<file path="src/rtl/pipe_ctrl_unit.sv">
// Pipelined control unit for the 5-stage core: decodes the ID opcode, carries the
// control bits through ID/EX, EX/MEM and MEM/WB, and handles load-use stalls,
// redirect flushes and a global hold.
module pipe_ctrl_unit #(
   parameter int unsigned REG_ADDR_W       = 5,
   parameter bit          ZERO_RD_SUPPRESS = 1'b1,
   parameter bit          LOAD_USE_EN      = 1'b1
) (
   input  logic                  clk,
   input  logic                  rst_n,
   input  logic                  hold,
   input  logic                  id_valid,
   input  logic [6:0]            id_opcode,
   input  logic [REG_ADDR_W-1:0] id_rs1,
   input  logic [REG_ADDR_W-1:0] id_rs2,
   input  logic [REG_ADDR_W-1:0] id_rd,
   input  logic                  ex_redirect,
   output logic                  stall_o,
   output logic                  flush_o,
   output logic                  ex_alu_src,
   output logic                  ex_op_a_pc,
   output logic                  ex_branch,
   output logic                  ex_jump,
   output logic                  ex_illegal,
   output logic [1:0]            ex_alu_op,
   output logic                  ex_mem_read,
   output logic                  ex_mem_write,
   output logic                  ex_mem_to_reg,
   output logic                  ex_reg_write,
   output logic [REG_ADDR_W-1:0] ex_rd,
   output logic                  mem_mem_read,
   output logic                  mem_mem_write,
   output logic                  mem_mem_to_reg,
   output logic                  mem_reg_write,
   output logic [REG_ADDR_W-1:0] mem_rd,
   output logic                  wb_mem_to_reg,
   output logic                  wb_reg_write,
   output logic [REG_ADDR_W-1:0] wb_rd
);

   typedef struct packed {
      logic                  alu_src;
      logic                  op_a_pc;
      logic                  branch;
      logic                  jump;
      logic                  illegal;
      logic [1:0]            alu_op;
      logic                  mem_read;
      logic                  mem_write;
      logic                  mem_to_reg;
      logic                  reg_write;
      logic [REG_ADDR_W-1:0] rd;
   } ex_ctrl_t;

   typedef struct packed {
      logic                  mem_read;
      logic                  mem_write;
      logic                  mem_to_reg;
      logic                  reg_write;
      logic [REG_ADDR_W-1:0] rd;
   } mem_ctrl_t;

   typedef struct packed {
      logic                  mem_to_reg;
      logic                  reg_write;
      logic [REG_ADDR_W-1:0] rd;
   } wb_ctrl_t;

   ex_ctrl_t  dec;
   ex_ctrl_t  ex_d, ex_q;
   mem_ctrl_t mem_q;
   wb_ctrl_t  wb_q;
   logic      uses_rs1, uses_rs2;
   logic      load_use;
   logic      advance;

   // Decode the ID opcode; an invalid slot decodes as an all-zero bubble.
   always_comb begin
      dec      = '0;
      uses_rs1 = 1'b0;
      uses_rs2 = 1'b0;
      if (id_valid) begin
         dec.rd = id_rd;
         case (id_opcode)
            7'b0110011: begin
               dec.reg_write = 1'b1;
               dec.alu_op    = 2'b10;
               uses_rs1      = 1'b1;
               uses_rs2      = 1'b1;
            end
            7'b0010011: begin
               dec.alu_src   = 1'b1;
               dec.reg_write = 1'b1;
               dec.alu_op    = 2'b11;
               uses_rs1      = 1'b1;
            end
            7'b0000011: begin
               dec.alu_src    = 1'b1;
               dec.mem_read   = 1'b1;
               dec.mem_to_reg = 1'b1;
               dec.reg_write  = 1'b1;
               uses_rs1       = 1'b1;
            end
            7'b0100011: begin
               dec.alu_src   = 1'b1;
               dec.mem_write = 1'b1;
               uses_rs1      = 1'b1;
               uses_rs2      = 1'b1;
            end
            7'b1100011: begin
               dec.branch = 1'b1;
               dec.alu_op = 2'b01;
               uses_rs1   = 1'b1;
               uses_rs2   = 1'b1;
            end
            7'b0110111: begin
               dec.alu_src   = 1'b1;
               dec.reg_write = 1'b1;
               dec.alu_op    = 2'b11;
            end
            7'b0010111: begin
               dec.alu_src   = 1'b1;
               dec.op_a_pc   = 1'b1;
               dec.reg_write = 1'b1;
            end
            7'b1101111: begin
               dec.jump      = 1'b1;
               dec.op_a_pc   = 1'b1;
               dec.reg_write = 1'b1;
            end
            7'b1100111: begin
               dec.jump      = 1'b1;
               dec.alu_src   = 1'b1;
               dec.reg_write = 1'b1;
               uses_rs1      = 1'b1;
            end
            default: dec.illegal = 1'b1;
         endcase
         if (ZERO_RD_SUPPRESS && (id_rd == '0)) begin
            dec.reg_write = 1'b0;
         end
      end
   end

   // Hazard detection, stall/flush generation and the ID/EX next value.
   always_comb begin
      load_use = LOAD_USE_EN && id_valid && ex_q.mem_read && (ex_q.rd != '0) &&
                 ((uses_rs1 && (ex_q.rd == id_rs1)) || (uses_rs2 && (ex_q.rd == id_rs2)));
      advance  = rst_n & ~hold;
      flush_o  = advance & ex_redirect;
      // Redirect wins: the dependent instruction is on the wrong path anyway.
      stall_o  = advance & ~ex_redirect & load_use;
      ex_d     = (ex_redirect || load_use) ? '0 : dec;
   end

   // Stage registers: synchronous clear, frozen while hold is high.
   always_ff @(posedge clk) begin
      if (!rst_n) begin
         ex_q  <= '0;
         mem_q <= '0;
         wb_q  <= '0;
      end else if (!hold) begin
         ex_q  <= ex_d;
         mem_q <= '{mem_read:   ex_q.mem_read,
                    mem_write:  ex_q.mem_write,
                    mem_to_reg: ex_q.mem_to_reg,
                    reg_write:  ex_q.reg_write,
                    rd:         ex_q.rd};
         wb_q  <= '{mem_to_reg: mem_q.mem_to_reg,
                    reg_write:  mem_q.reg_write,
                    rd:         mem_q.rd};
      end
   end

   assign ex_alu_src     = ex_q.alu_src;
   assign ex_op_a_pc     = ex_q.op_a_pc;
   assign ex_branch      = ex_q.branch;
   assign ex_jump        = ex_q.jump;
   assign ex_illegal     = ex_q.illegal;
   assign ex_alu_op      = ex_q.alu_op;
   assign ex_mem_read    = ex_q.mem_read;
   assign ex_mem_write   = ex_q.mem_write;
   assign ex_mem_to_reg  = ex_q.mem_to_reg;
   assign ex_reg_write   = ex_q.reg_write;
   assign ex_rd          = ex_q.rd;
   assign mem_mem_read   = mem_q.mem_read;
   assign mem_mem_write  = mem_q.mem_write;
   assign mem_mem_to_reg = mem_q.mem_to_reg;
   assign mem_reg_write  = mem_q.reg_write;
   assign mem_rd         = mem_q.rd;
   assign wb_mem_to_reg  = wb_q.mem_to_reg;
   assign wb_reg_write   = wb_q.reg_write;
   assign wb_rd          = wb_q.rd;

endmodule

</file>
<file path="config.mk">
export PLATFORM = asap7
export DESIGN_NAME = pipe_ctrl_unit
export DESIGN_NICKNAME = d
export VERILOG_FILES = /design/src/rtl/pipe_ctrl_unit.sv
export SDC_FILE = /design/constraint.sdc
export NUM_CORES = 1
export LEC_CHECK = 0
export ABC_AREA = 1
export BUFFER_PORTS_ARGS = -buffer_cell BUFx2_ASAP7_75t_R
export CAP_MARGIN = 30
export CELL_PAD_IN_SITES_DETAIL_PLACEMENT = 0
export CELL_PAD_IN_SITES_GLOBAL_PLACEMENT = 2
export CORE_UTILIZATION = 25
export CORNER = BC
export DETAILED_ROUTE_END_ITERATION = 7
export PLACE_DENSITY_LB_ADDON = 0.1
export SYNTH_ARGS = -nofsm -noshare
export SYNTH_HDL_FRONTEND = slang
export SYNTH_SLANG_ARGS = --single-unit
</file>
<file path="constraint.sdc">
# times in ps, capacitances in fF
create_clock -name clk -period 230 [get_ports clk]
set_clock_uncertainty 15 [all_clocks]
set_input_delay 46 -clock clk [delete_from_list [all_inputs] [get_ports clk]]
set_output_delay 46 -clock clk [all_outputs]
set_load 3 [all_outputs]
</file>
After elaboration in Yosys (flattened, before gate mapping)

Cells that the tools add are included.

Word-level logic and storage cells: 69
Register bits after elaboration: 32
Output and inout bits: 34
Input bits: 27

Reductions and logical operators: 17
Multiplexer cells: 16
Bitwise operators: 6
Eq/ne operators: 11

Operator list:

| operator                                       | number |
|---|---|
| 2-to-1 mux 16 bit                              | 2 |
| == test 7 x 6 -> 1 bit (second input constant) | 3 |
| == test 7 bit (second input constant)          | 3 |
| == test 7 x 5 -> 1 bit (second input constant) | 2 |
| 2-to-1 mux 1 bit                               | 13 |
| OR reduction 6 bit                             | 2 |
| == test 5 bit                                  | 2 |
| OR reduction 9 bit                             | 1 |
| == test 7 x 2 -> 1 bit (second input constant) | 1 |
| OR reduction 7 bit                             | 1 |
| one-hot mux 2 bit (3 select lines)             | 1 |
| OR reduction 2 bit                             | 3 |
| logical AND 1 bit                              | 5 |
| zero test 5 bit                                | 1 |
| nonzero test 5 bit                             | 1 |
| AND 1 bit                                      | 4 |
| OR reduction 3 bit                             | 1 |
| logical OR 1 bit                               | 2 |
| inverter 1 bit                                 | 2 |

Longest topological paths before layout

Gate-level depths: netlist of the first run.

Word-level depth: 9
Gate-level depth with buffers: 10
Depth with buffers taken out: 8

Worst setup path before layout of the first run

No wires, ideal clock.

Path kind: in2reg
Start: input port id_opcode[3]
End: register ex_q (netlist bit ex_alu_op[0])
Path slack: 15.9 ps
Library setup time: 13.9 ps
Buffers on the path: 2
Stages: 10
Data arrival time: 185.3 ps
Cells stage by stage: BUFx6f > NOR2x2 > NAND2x2 > NOR2x1 > NOR2x1 > AOI21x1 > AOI21x1 > BUFx6f > NAND2x1 > AOI21x1

Word-level cells in the longest chain between the ends: 9
Elaborated cells on any way between the ends: 22
Classes of those cells: eq/ne: 7; mux: 7; reduce/logical: 8

RTL lines:

| item                                                               | RTL line | RTL |
|---|---|---|
| start: declaration                                                 | 13       | `input logic [6:0] id_opcode,` |
| == test 7 bit (tied with other cells)                              | 84       | `case (id_opcode)` |
| OR reduction 6 bit (no line) or OR reduction 3 bit (tied branches) | --       |  |
| 2-to-1 mux 1 bit                                                   | 84       |  |
| 2-to-1 mux 1 bit                                                   | 82       | `if (id_valid) begin` |
| logical AND 1 bit                                                  | 148      | `((uses_rs1 && (ex_q.rd == id_rs1)) \|\| (uses_rs2 && (ex_q.rd == id_rs2)));` |
| logical OR 1 bit                                                   | 148      |  |
| logical AND 1 bit                                                  | 147      | `load_use = LOAD_USE_EN && id_valid && ex_q.mem_read && (ex_q.rd != '0) &&` |
| logical OR 1 bit                                                   | 153      | `ex_d = (ex_redirect \|\| load_use) ? '0 : dec;` |
| 2-to-1 mux 16 bit *                                                | 153      |  |
| end signal: assignment                                             | 159      | `ex_q <= '0;` |
| end signal: assignment                                             | 163      | `ex_q <= ex_d;` |
| end: declaration                                                   | 70       | `ex_ctrl_t ex_d, ex_q;` |

Every way passes the cells marked *; elsewhere a longest branch is shown, timed or not.
A chain may end at the register's enable or synchronous reset.

Worst setup path after layout of the first run

Start: register ex_q (netlist bit ex_rd[2])
End: output port stall_o

Word-level cells in the longest chain between the ends: 5
Elaborated cells on any way between the ends: 9
Classes of those cells: eq/ne: 2; bitwise: 1; reduce/logical: 6

RTL lines:

| item                | RTL line | RTL |
|---|---|---|
| == test 5 bit       | 148      |  |
| logical AND 1 bit   | 148      |  |
| logical OR 1 bit    | 148      |  |
| logical AND 1 bit * | 147      |  |
| AND 1 bit *         | 152      | `stall_o = advance & ~ex_redirect & load_use;` |
| end: declaration    | 18       | `output logic stall_o,` |

Marks and branches as above.

==> qor.log, run 1 <==
qor: outcome.outcome complete, but fails checks
qor: outcome.failed_checks setup timing
qor: placement.post-place-ws 6.835 ps
qor: floorplan.core-area 106.9 µm²
qor: setup_path.critPathKind reg -> out
qor: clocking.cts_htree_levels 2
qor: setup_path.startpoint_type_of_the_worst_setup_path flip-flop
qor: logic_synthesis.synth.cells.most_frequent 42 x INVx1_ASAP7_75t_R, 36 x NAND2x1_ASAP7_75t_R, 30 x DFFHQNx1_ASAP7_75t_R, 30 x OA21x2_ASAP7_75t_R, 23 x AOI21x1_ASAP7_75t_R
qor: logic_synthesis.asr_flop_ratio_synth 0
qor: floorplan.initial_core_util 0.2576
qor: sta.fmax 4108 MHz
qor: power_and_ir_drop.powerDensity 11920 nW/µm²
qor: power_and_ir_drop.cellLeakagePower 22.04 nW
qor: final_layout.post-route-util 0.3294
qor: routing.detailroute.via_count 1954
qor: logic_synthesis.synth-seq-area-share 0.3176
qor: sta.final_min_period_over_clock_period 1.058
qor: final_layout.finish.net_count 331
qor: floorplan.die_x 12.50 µm
qor: logic_synthesis.postSynth.topFlopCell DFFHQNx1_ASAP7_75t_R
qor: setup_path.timing.critical_path.required 169 ps
qor: power_and_ir_drop.irDropWorstVdd 3.003 mV
qor: clocking.cts.path.max_buffers 2
qor: placement.gp_congestion 0.4942
qor: logic_synthesis.ys_types 21
qor: sta.worst_slew_pin_slew 72.61 ps
qor: logic_synthesis.synth_largest_type_area_fraction 0.3176
qor: final_layout.post_layout_nonfiller_instances 380
qor: floorplan.num_ports 61
qor: setup_path.r2r_slack 18 ps
qor: final_layout.insertedDiodeCount 0
qor: sta.timing.slew.headroom 0.7731
qor: final_layout.multi_input_area 15.94 µm²
qor: clocking.clockRootBuffer BUFx2_ASAP7_75t_R
qor: routing.drt_iter0_drc 12
qor: final_layout.register_area 8.748 µm²
qor: sta.final_setup_violations 1
qor: placement.dp.final_hpwl 518.4 µm
qor: sta.hold_viol_final 0
qor: global_route.gr-usage-all-layers 0.05202
qor: logic_synthesis.synth.avg_cell_area 0.1187 µm²
qor: sta.final_max_slew_viol_count 0
qor: setup_path.worst-endpoint-arrival 182 ps
qor: placement.port-buffer-count 60
qor: global_route.number_of_global_route_vias_before_repair 2058
qor: final_layout.fillers 585
qor: clocking.tritoncts_num_sinks 30
qor: run.drv.max_cap_violation_count 0
qor: sta.final.hold.worst_slack 21.37 ps
qor: routing.wire_per_inst 1.653 µm
qor: routing.antenna_violating_nets_post_route 0
qor: logic_synthesis.seq_cells_post_synth 30
qor: clocking.clkSlewWorstSetupHoldPaths 23 ps
qor: routing.route.detailed.drc 0
qor: setup_path.setup.worst_path.end_class primary output
qor: clocking.cts_tree done
qor: final_layout.syn_to_final_growth 27.90%
qor: clocking.cts_buffers 5
qor: final_layout.drive_gt1_frac 0.4441
qor: global_route.grt-ovfl-total 0
qor: logic_synthesis.synthCells 232
qor: logic_synthesis.netlist.top_cell.by_area DFFHQNx1_ASAP7_75t_R
qor: global_route.grt_first_pass_wirelength 1000 µm
qor: floorplan.die_y 12.50 µm
qor: floorplan.floorplan.die_area 156.2 µm²
qor: routing.detail_route.first_pass.iterations 2
qor: floorplan.rows 38
qor: routing.drt_wl_total 628 µm
qor: sta.setup_repair_after_global_routing_missed_its_margin true
qor: global_route.grt_start_max_net_pins 31
qor: setup_path.worst-path-max-fanout 3
qor: logic_synthesis.yosysMostFrequentCell INVx1_ASAP7_75t_R
qor: logic_synthesis.synthesis.area 27.54 µm²
qor: placement.instance_count_after_placement_with_tap_cells_included 371
qor: clocking.clkLatencyLatePin 37 ps
qor: routing.route.detailed.vias_per_inst 5.142
qor: hold_path.timing.hold.worst.class in -> reg
qor: logic_synthesis.post_synth_main_area_contributors DFFHQNx1_ASAP7_75t_R 32%, NAND2x1_ASAP7_75t_R 11%, OA21x2_ASAP7_75t_R 11%
qor: sta.worst_slack -13.45 ps
qor: logic_synthesis.ys.warnings.count 1
qor: sta.min_period 243.5 ps
qor: logic_synthesis.mappedNetlistNets 259
qor: power_and_ir_drop.total_power 0.4200 mW
## routing by layer
metal / vias up / routed length (µm) / GRT usage
M7: - / 0 / 0
M6: 0 / 0 / 0
M5: 0 / 39 / 0.02166
M4: 36 / 41 / 0.02068
M3: 71 / 292 / 0.1067
M2: 978 / 254 / 0.1046
M1: 869 / - / -
## area by class of cell
| class | instances | area share |
|---|---|---|
| clock buffers | 6 | 0.01366 |
| clock inverters | 1 | 0.002070 |
| inverters | 42 | 0.05215 |
| multi-input cells | 148 | 0.4524 |
| flip-flops and latches | 30 | 0.2483 |
| well taps | 76 | 0.06291 |
| repair buffers | 77 | 0.1685 |
## final timing paths
| path | start | to | cells after the start |
|---|---|---|---|
| min | id_rd[1] | ex_rd[1]$_SDFFE_PN0N_ | 4 |
| max reg2reg | ex_rd[0]$_SDFFE_PN0N_ | ex_jump$_SDFFE_PN0N_ | 9 |
| min reg2reg | wb_rd[2]$_SDFFE_PN0N_ | wb_rd[2]$_SDFFE_PN0N_ | 2 |
| max | ex_rd[2]$_SDFFE_PN0N_ | stall_o | 6 |
## cell usage in the layout (no fill, tap or decap), types with 4 or more instances in the layout
master / n
AND2x2_ASAP7_75t_R: 6
AND3x1_ASAP7_75t_R: 10
AOI21x1_ASAP7_75t_R: 23
BUFx2_ASAP7_75t_R: 64
BUFx3_ASAP7_75t_R: 17
DFFHQNx1_ASAP7_75t_R: 30
INVx1_ASAP7_75t_R: 42
NAND2x1_ASAP7_75t_R: 36
NAND3x1_ASAP7_75t_R: 5
NOR2x1_ASAP7_75t_R: 11
NOR3x1_ASAP7_75t_R: 4
OA21x2_ASAP7_75t_R: 30
XNOR2x2_ASAP7_75t_R: 8
## logic make-up (layout without fill, tap and decap cells)
| family | count (synthesis) | in the layout | share of synthesized area |
|---|---|---|---|
| simple gates | 80 | 80 | 0.2906 |
| compound gates | 58 | 58 | 0.2298 |
| buf+inv | 54 | 126 | 0.1038 |
| flops | 30 | 30 | 0.3176 |
| xor+xnor | 10 | 10 | 0.05823 |
## metrics by stage
stage,TNS (ps),instance area [µm²]
floorplan,0,27.54
global placement,0,34.48
detailed placement,0,34.48
CTS,-20.58,35.14
global route,-24.26,35.23
finish,-13.45,35.23
## power by group
| group | switching (mW) | internal (mW) |
|---|---|---|
| combinational | 0.0533 | 0.0465 |
| clock | 0.0729 | 0.0421 |
| sequential | 0.00262 | 0.202 |
| total | 0.129 | 0.291 |
## worst max-delay path, stage by stage, from the launching register on
cell and delay [ps]:
DFFHQNx1_ASAP7_75t_R 49, XNOR2x2_ASAP7_75t_R 29, NOR2x1_ASAP7_75t_R 10, NAND3x1_ASAP7_75t_R 10, OAI21x1_ASAP7_75t_R 12, AND3x1_ASAP7_75t_R 19, BUFx3_ASAP7_75t_R 15
## timing repair
item / in CTS / in global routing
pin swaps: 6 / 6
hold buffers: 0 / 0
setup buffers: 1 / 1
endpoints found under the setup margin: 1 / 1
resized for setup: 1 / 0
Note: power is estimated with default switching activity, not from simulation.
==> inputs of run 2 (changes only) <==
--- a/config.mk
+++ b/config.mk
@@ -14,6 +14,7 @@
 export CORNER = BC
 export DETAILED_ROUTE_END_ITERATION = 7
 export PLACE_DENSITY_LB_ADDON = 0.1
+export REMOVE_ABC_BUFFERS = 1
 export SYNTH_ARGS = -nofsm -noshare
 export SYNTH_HDL_FRONTEND = slang
 export SYNTH_SLANG_ARGS = --single-unit
==> qor.log, run 2 (synthesized netlist as in run 1, its figures left out) <==
qor: outcome.outcome complete, but fails checks
qor: outcome.failed_checks setup timing
qor: clocking.ctsHoldBuffers 0
qor: routing.wl_m2 270 µm
qor: setup_path.critPathKind reg -> out
qor: clocking.cts_htree_levels 2
qor: placement.post-place-ws 3.903 ps
qor: setup_path.setup.worst_path.end_class primary output
qor: routing.route.detailed.drc 0
qor: setup_path.setup.worst_path.end stall_o
qor: floorplan.die_x 12.50 µm
qor: placement.gp_congestion 0.4987
qor: sta.timing.slew.headroom 0.7630
qor: clocking.clkLatencyLatePin 37 ps
qor: clocking.tritoncts_num_sinks 30
qor: placement.port-buffer-count 60
qor: global_route.grt_start_max_net_pins 31
qor: final_layout.finish.net_count 333
qor: final_layout.fillers 576
qor: sta.fmax 4101 MHz
qor: sta.worst_slack -13.85 ps
qor: floorplan.floorplan.die_area 156.2 µm²
qor: sta.hold_viol_final 0
qor: placement.dp.final_hpwl 497.5 µm
qor: floorplan.rows 38
qor: global_route.number_of_global_route_vias_before_repair 1998
qor: final_layout.insertedDiodeCount 0
qor: routing.drt_wl_total 610 µm
qor: setup_path.worst_path_depth 6
qor: setup_path.slowest_stage DFFHQNx2_ASAP7_75t_R
qor: sta.setup_repair_after_global_routing_missed_its_margin true
qor: setup_path.timing.critical_path.required 169 ps
qor: floorplan.die_y 12.50 µm
qor: final_layout.layout_common_cells 65 x BUFx2_ASAP7_75t_R, 42 x INVx1_ASAP7_75t_R, 36 x NAND2x1_ASAP7_75t_R
qor: setup_path.startpoint_type_of_the_worst_setup_path flip-flop
qor: routing.wl_m3 260 µm
qor: hold_path.timing.hold.worst.class in -> reg
qor: setup_path.r2r_slack 24 ps
qor: floorplan.initial_core_util 0.2576
qor: final_layout.syn_to_final_growth 29.54%
qor: routing.drt_iter0_drc 21
qor: routing.detail_route.first_pass.iterations 2
qor: routing.routed-wl-m4 37 µm
qor: power_and_ir_drop.cellLeakagePower 22.60 nW
qor: sta.min_period 243.9 ps
qor: setup_path.critical_path.reg2reg.endpoint ex_alu_src$_SDFFE_PN0N_
qor: clocking.clkSlewWorstSetupHoldPaths 21 ps
qor: global_route.grt_first_pass_wirelength 968 µm
qor: floorplan.num_ports 61
qor: floorplan.core-area 106.9 µm²
qor: clocking.clockRootBuffer BUFx2_ASAP7_75t_R
qor: final_layout.post-route-util 0.3337
qor: setup_path.worst-path-max-fanout 4
qor: setup_path.timing.critical_path.slowest_cell_delay 51 ps
qor: power_and_ir_drop.irDropWorstVdd 3.265 mV
qor: setup_path.worst-endpoint-arrival 183 ps
qor: routing.route.detailed.vias_per_inst 5.217
qor: setup_path.path_cells XNOR2x2 -> NOR2x1 -> NAND3x1 -> OAI21x1 -> AND3x1 -> BUFx3
qor: clocking.cts.path.max_buffers 2
qor: clocking.cts_buffers 5
qor: routing.wire_per_inst 1.593 µm
qor: setup_path.worstSetupStartpoint ex_rd[4]$_SDFFE_PN0N_
qor: placement.instance_count_after_placement_with_tap_cells_included 374
qor: routing.antenna_violating_nets_post_route 0
qor: final_layout.commonest_non_fill_non_tap_cell_in_the_layout BUFx2_ASAP7_75t_R
qor: sta.worst_slew_pin_slew 75.85 ps
qor: sta.final_max_slew_viol_count 0
qor: setup_path.timing.critical_path.max_delay_family flip-flops
qor: final_layout.drive_gt1_frac 0.4593
qor: routing.detailroute.via_count 1998
qor: setup_path.r2r-start ex_rd[4]$_SDFFE_PN0N_
qor: final_layout.post_layout_nonfiller_instances 383
qor: sta.final_min_period_over_clock_period 1.060
qor: clocking.cts_tree done
qor: setup_path.worst-r2r-cell-count 9
qor: sta.final_setup_violations 1
qor: setup_path.critical_path.n_buffers_inverters 1
qor: global_route.grt-ovfl-total 0
qor: power_and_ir_drop.powerDensity 12660 nW/µm²
qor: run.drv.max_cap_violation_count 0
qor: global_route.gr-usage-all-layers 0.05092
qor: sta.final.setup.tns -13.85 ps
run 2: worst reg2reg max path, delay by kind of cell, from the launching register on:
family	cells	stage delay, ps
flops	1	52
compound gates	3	32
xor+xnor	1	25
buf+inv	2	35
simple gates	3	38
run 2: repair_timing:
item / in CTS / in global routing
pin swaps: 4 / 2
setup endpoints to repair: 1 / 1
gates resized for setup: 3 / 1
setup buffers: 1 / 0
run 2: area by class of cell:
class,instances,area (µm²),share of cell area
Multi-Input combinational cell,148,15.94,0.4467
Sequential cell,30,8.792,0.2464
Timing Repair Buffer,79,6.109,0.1712
Tap cell,76,2.216,0.06212
Inverter,42,1.837,0.05149
Clock buffer,8,0.7873,0.02207
run 2: how the worst min path moves through the flow:
stage	from	end	depth (start not counted)
CTS	rst_n	mem_rd[1]$_SDFFE_PN0N_	3
global route	rst_n	mem_rd[1]$_SDFFE_PN0N_	3
global placement	ex_alu_src$_SDFFE_PN0N_	ex_alu_src$_SDFFE_PN0N_	3
finish	rst_n	mem_rd[1]$_SDFFE_PN0N_	3
floorplan	hold	ex_branch$_SDFFE_PN0N_	2
detailed placement	wb_mem_to_reg$_SDFFE_PN0N_	wb_mem_to_reg$_SDFFE_PN0N_	2
run 2: through the flow:
| stage | power, mW | instance area, µm² | hold WS, ps |
|---|---|---|---|
| floorplan | 0.2731 | 26.52 | 36.18 |
| global placement | 0.3150 | 34.74 | 30.41 |
| detailed placement | 0.3150 | 34.74 | 30.77 |
| CTS | 0.4574 | 35.66 | 18.60 |
| global route | 0.4683 | 35.68 | 17.90 |
| finish | 0.4518 | 35.68 | 19.86 |
run 2: where the power goes:
group	total, mW	switching (mW)	internal [mW]
registers	0.205	0.00280	0.203
logic	0.101	0.0537	0.0471
clock network	0.145	0.0711	0.0743
run 2: routing by layer:
metal | GRT usage | up-vias | share of wire
M7 | 0 | - | 0
M6 | 0 | 0 | 0
M5 | 0.02518 | 0 | 0.069
M4 | 0.01859 | 41 | 0.061
M3 | 0.09091 | 74 | 0.43
M2 | 0.1164 | 1009 | 0.44
M1 | - | 874 | -
==> inputs of run 3 (changes only) <==
--- a/config.mk
+++ b/config.mk
@@ -10,10 +10,11 @@
 export CAP_MARGIN = 30
 export CELL_PAD_IN_SITES_DETAIL_PLACEMENT = 0
 export CELL_PAD_IN_SITES_GLOBAL_PLACEMENT = 2
-export CORE_UTILIZATION = 25
+export CORE_UTILIZATION = 32
 export CORNER = BC
 export DETAILED_ROUTE_END_ITERATION = 7
 export PLACE_DENSITY_LB_ADDON = 0.1
+export RECOVER_POWER = 50
 export REMOVE_ABC_BUFFERS = 1
 export SYNTH_ARGS = -nofsm -noshare
 export SYNTH_HDL_FRONTEND = slang
==> qor.log, run 3 (synthesized netlist as in run 1, its figures left out) <==
qor: outcome.outcome complete, but fails checks
qor: outcome.failed_checks setup timing
qor: placement.instance_count_after_placement_with_tap_cells_included 365
qor: setup_path.critPathKind reg -> out
qor: clocking.ctsHoldBuffers 0
qor: sta.fmax 4109 MHz
qor: final_layout.finish.net_count 336
qor: global_route.grt-ovfl-total 0
qor: power_and_ir_drop.powerDensity 12680 nW/µm²
qor: clocking.clkLatencyLatePin 37 ps
qor: placement.post-place-ws 3.572 ps
qor: routing.detail_route.first_pass.iterations 2
qor: placement.gp_congestion 0.4979
qor: final_layout.commonest_non_fill_non_tap_cell_in_the_layout BUFx2_ASAP7_75t_R
qor: final_layout.insertedDiodeCount 0
qor: sta.final_setup_violations 1
qor: setup_path.worst-endpoint-arrival 182 ps
qor: sta.setup_repair_after_global_routing_missed_its_margin true
qor: final_layout.syn_to_final_growth 29.43%
qor: setup_path.worst-path-max-fanout 4
qor: power_and_ir_drop.irDropWorstVdd 2.699 mV
qor: setup_path.worst-r2r-cell-count 9
qor: clocking.clockRootBuffer BUFx2_ASAP7_75t_R
qor: sta.min_period 243.4 ps
qor: routing.wl_m3 225 µm
qor: hold_path.hold-path-cell-count 4
qor: clocking.cts_htree_levels 2
qor: run.drv.max_cap_violation_count 0
qor: placement.port-buffer-count 60
qor: routing.route.detailed.drc 0
qor: floorplan.num_ports 61
qor: hold_path.timing.hold.worst.class in -> reg
qor: floorplan.die_y 11.28 µm
qor: routing.drt_wl_total 558 µm
qor: power_and_ir_drop.total_power 0.4519 mW
qor: placement.placed_area 34.42 µm²
qor: setup_path.startpoint_type_of_the_worst_setup_path flip-flop
qor: clocking.cts_buffers 5
qor: global_route.number_of_global_route_vias_before_repair 2057
qor: routing.detailroute.via_count 2036
qor: final_layout.layout_common_cells 66 x BUFx2_ASAP7_75t_R, 42 x INVx1_ASAP7_75t_R, 36 x NAND2x1_ASAP7_75t_R
qor: sta.final_max_slew_viol_count 0
qor: sta.worst_slew_pin_slew 105.6 ps
qor: global_route.grt_start_max_net_pins 31
qor: routing.drt_iter0_drc 47
qor: final_layout.post-route-cell-area 35.65 µm²
qor: clocking.cts_tree done
qor: routing.antenna_violating_nets_post_route 0
qor: final_layout.fillers 508
qor: setup_path.timing.critical_path.required 169 ps
qor: routing.route.detailed.vias_per_inst 5.386
qor: final_layout.register_area 8.748 µm²
qor: power_and_ir_drop.cellLeakagePower 22.95 nW
qor: setup_path.setup.worst_path.end_class primary output
qor: sta.worst_slack -13.37 ps
qor: floorplan.core-area 84.77 µm²
qor: routing.routed-wl-m4 52 µm
qor: global_route.grt_first_pass_wirelength 931 µm
qor: clocking.cts.path.max_buffers 2
qor: global_route.gr-usage-all-layers 0.05802
qor: clocking.tritoncts_num_sinks 30
qor: floorplan.initial_core_util 0.3249
qor: final_layout.drive_gt1_frac 0.4548
qor: sta.final_min_period_over_clock_period 1.058
qor: final_layout.multi_input_area 15.94 µm²
qor: floorplan.rows 34
qor: routing.wire_per_inst 1.476 µm
qor: floorplan.floorplan.die_area 127.2 µm²
qor: floorplan.die_x 11.28 µm
qor: routing.wl_m2 254 µm
qor: sta.hold_viol_final 0
qor: sta.timing.slew.headroom 0.6699
qor: clocking.clkSlewWorstSetupHoldPaths 22 ps
qor: placement.dp.final_hpwl 456.4 µm
qor: final_layout.post_layout_nonfiller_instances 378
==> run 3: per-layer routing <==
| metal | track usage | share of wire | vias up |
|---|---|---|---|
| M4 | 0.02841 | 0.093 | 35 |
| M6 | 0 | 0 | 0 |
| M7 | 0 | 0 | - |
| M1 | - | - | 880 |
| M3 | 0.09639 | 0.40 | 86 |
| M2 | 0.1401 | 0.46 | 1035 |
| M5 | 0.02279 | 0.047 | 0 |
==> run 3: timing repair <==
item | 4_1_cts | 5_1_grt
pin swaps | 6 | 1
setup endpoints to repair | 1 | 1
cloned | 0 | 0
setup buffers | 5 | 0
resized for setup | 1 | 0
==> run 3: path summary, 6_finish.rpt <==
kind	start	endpoint	slack [ps]
worst min register to register	ex_op_a_pc$_SDFFE_PN0N_	ex_op_a_pc$_SDFFE_PN0N_	31
worst max register to register	ex_rd[2]$_SDFFE_PN0N_	ex_illegal$_SDFFE_PN0N_	23
worst max-delay path	ex_rd[2]$_SDFFE_PN0N_	stall_o	-13
worst min-delay path	id_rd[1]	ex_rd[1]$_SDFFE_PN0N_	19
==> run 3: worst max-delay path, cell delays in order (launching register included) <==
cell and delay [ps]:
DFFHQNx1_ASAP7_75t_R 49, BUFx3_ASAP7_75t_R 18, AND3x1_ASAP7_75t_R 12, AO21x1_ASAP7_75t_R 17
AOI21x1_ASAP7_75t_R 12, AND3x1_ASAP7_75t_R 21, BUFx3_ASAP7_75t_R 15
==> run 3: metrics by stage <==
step	setup TNS, ps	utilization	hold slack [ps]
after floorplan	0	-	36.18
after global placement	0	0.4061	30.30
after detailed placement	0	0.4061	30.50
after CTS	-15.96	0.4207	19.40
after global routing	-21.02	0.4205	18.78
final	-13.37	0.4205	19.25
==> run 3: report_power, final <==
group	internal (mW)	total (mW)	switching, mW
Sequential	0.203	0.205	0.00249
Clock	0.0743	0.146	0.0714
Combinational	0.0474	0.101	0.0537
==> run 3: final cells by class <==
| type | instances | share of cell area |
|---|---|---|
| multi-input cells | 148 | 0.4470 |
| flip-flops and latches | 30 | 0.2454 |
| inverters | 42 | 0.05153 |
| clock buffers | 8 | 0.02209 |
| repair buffers | 82 | 0.1783 |
| well taps | 68 | 0.05562 |
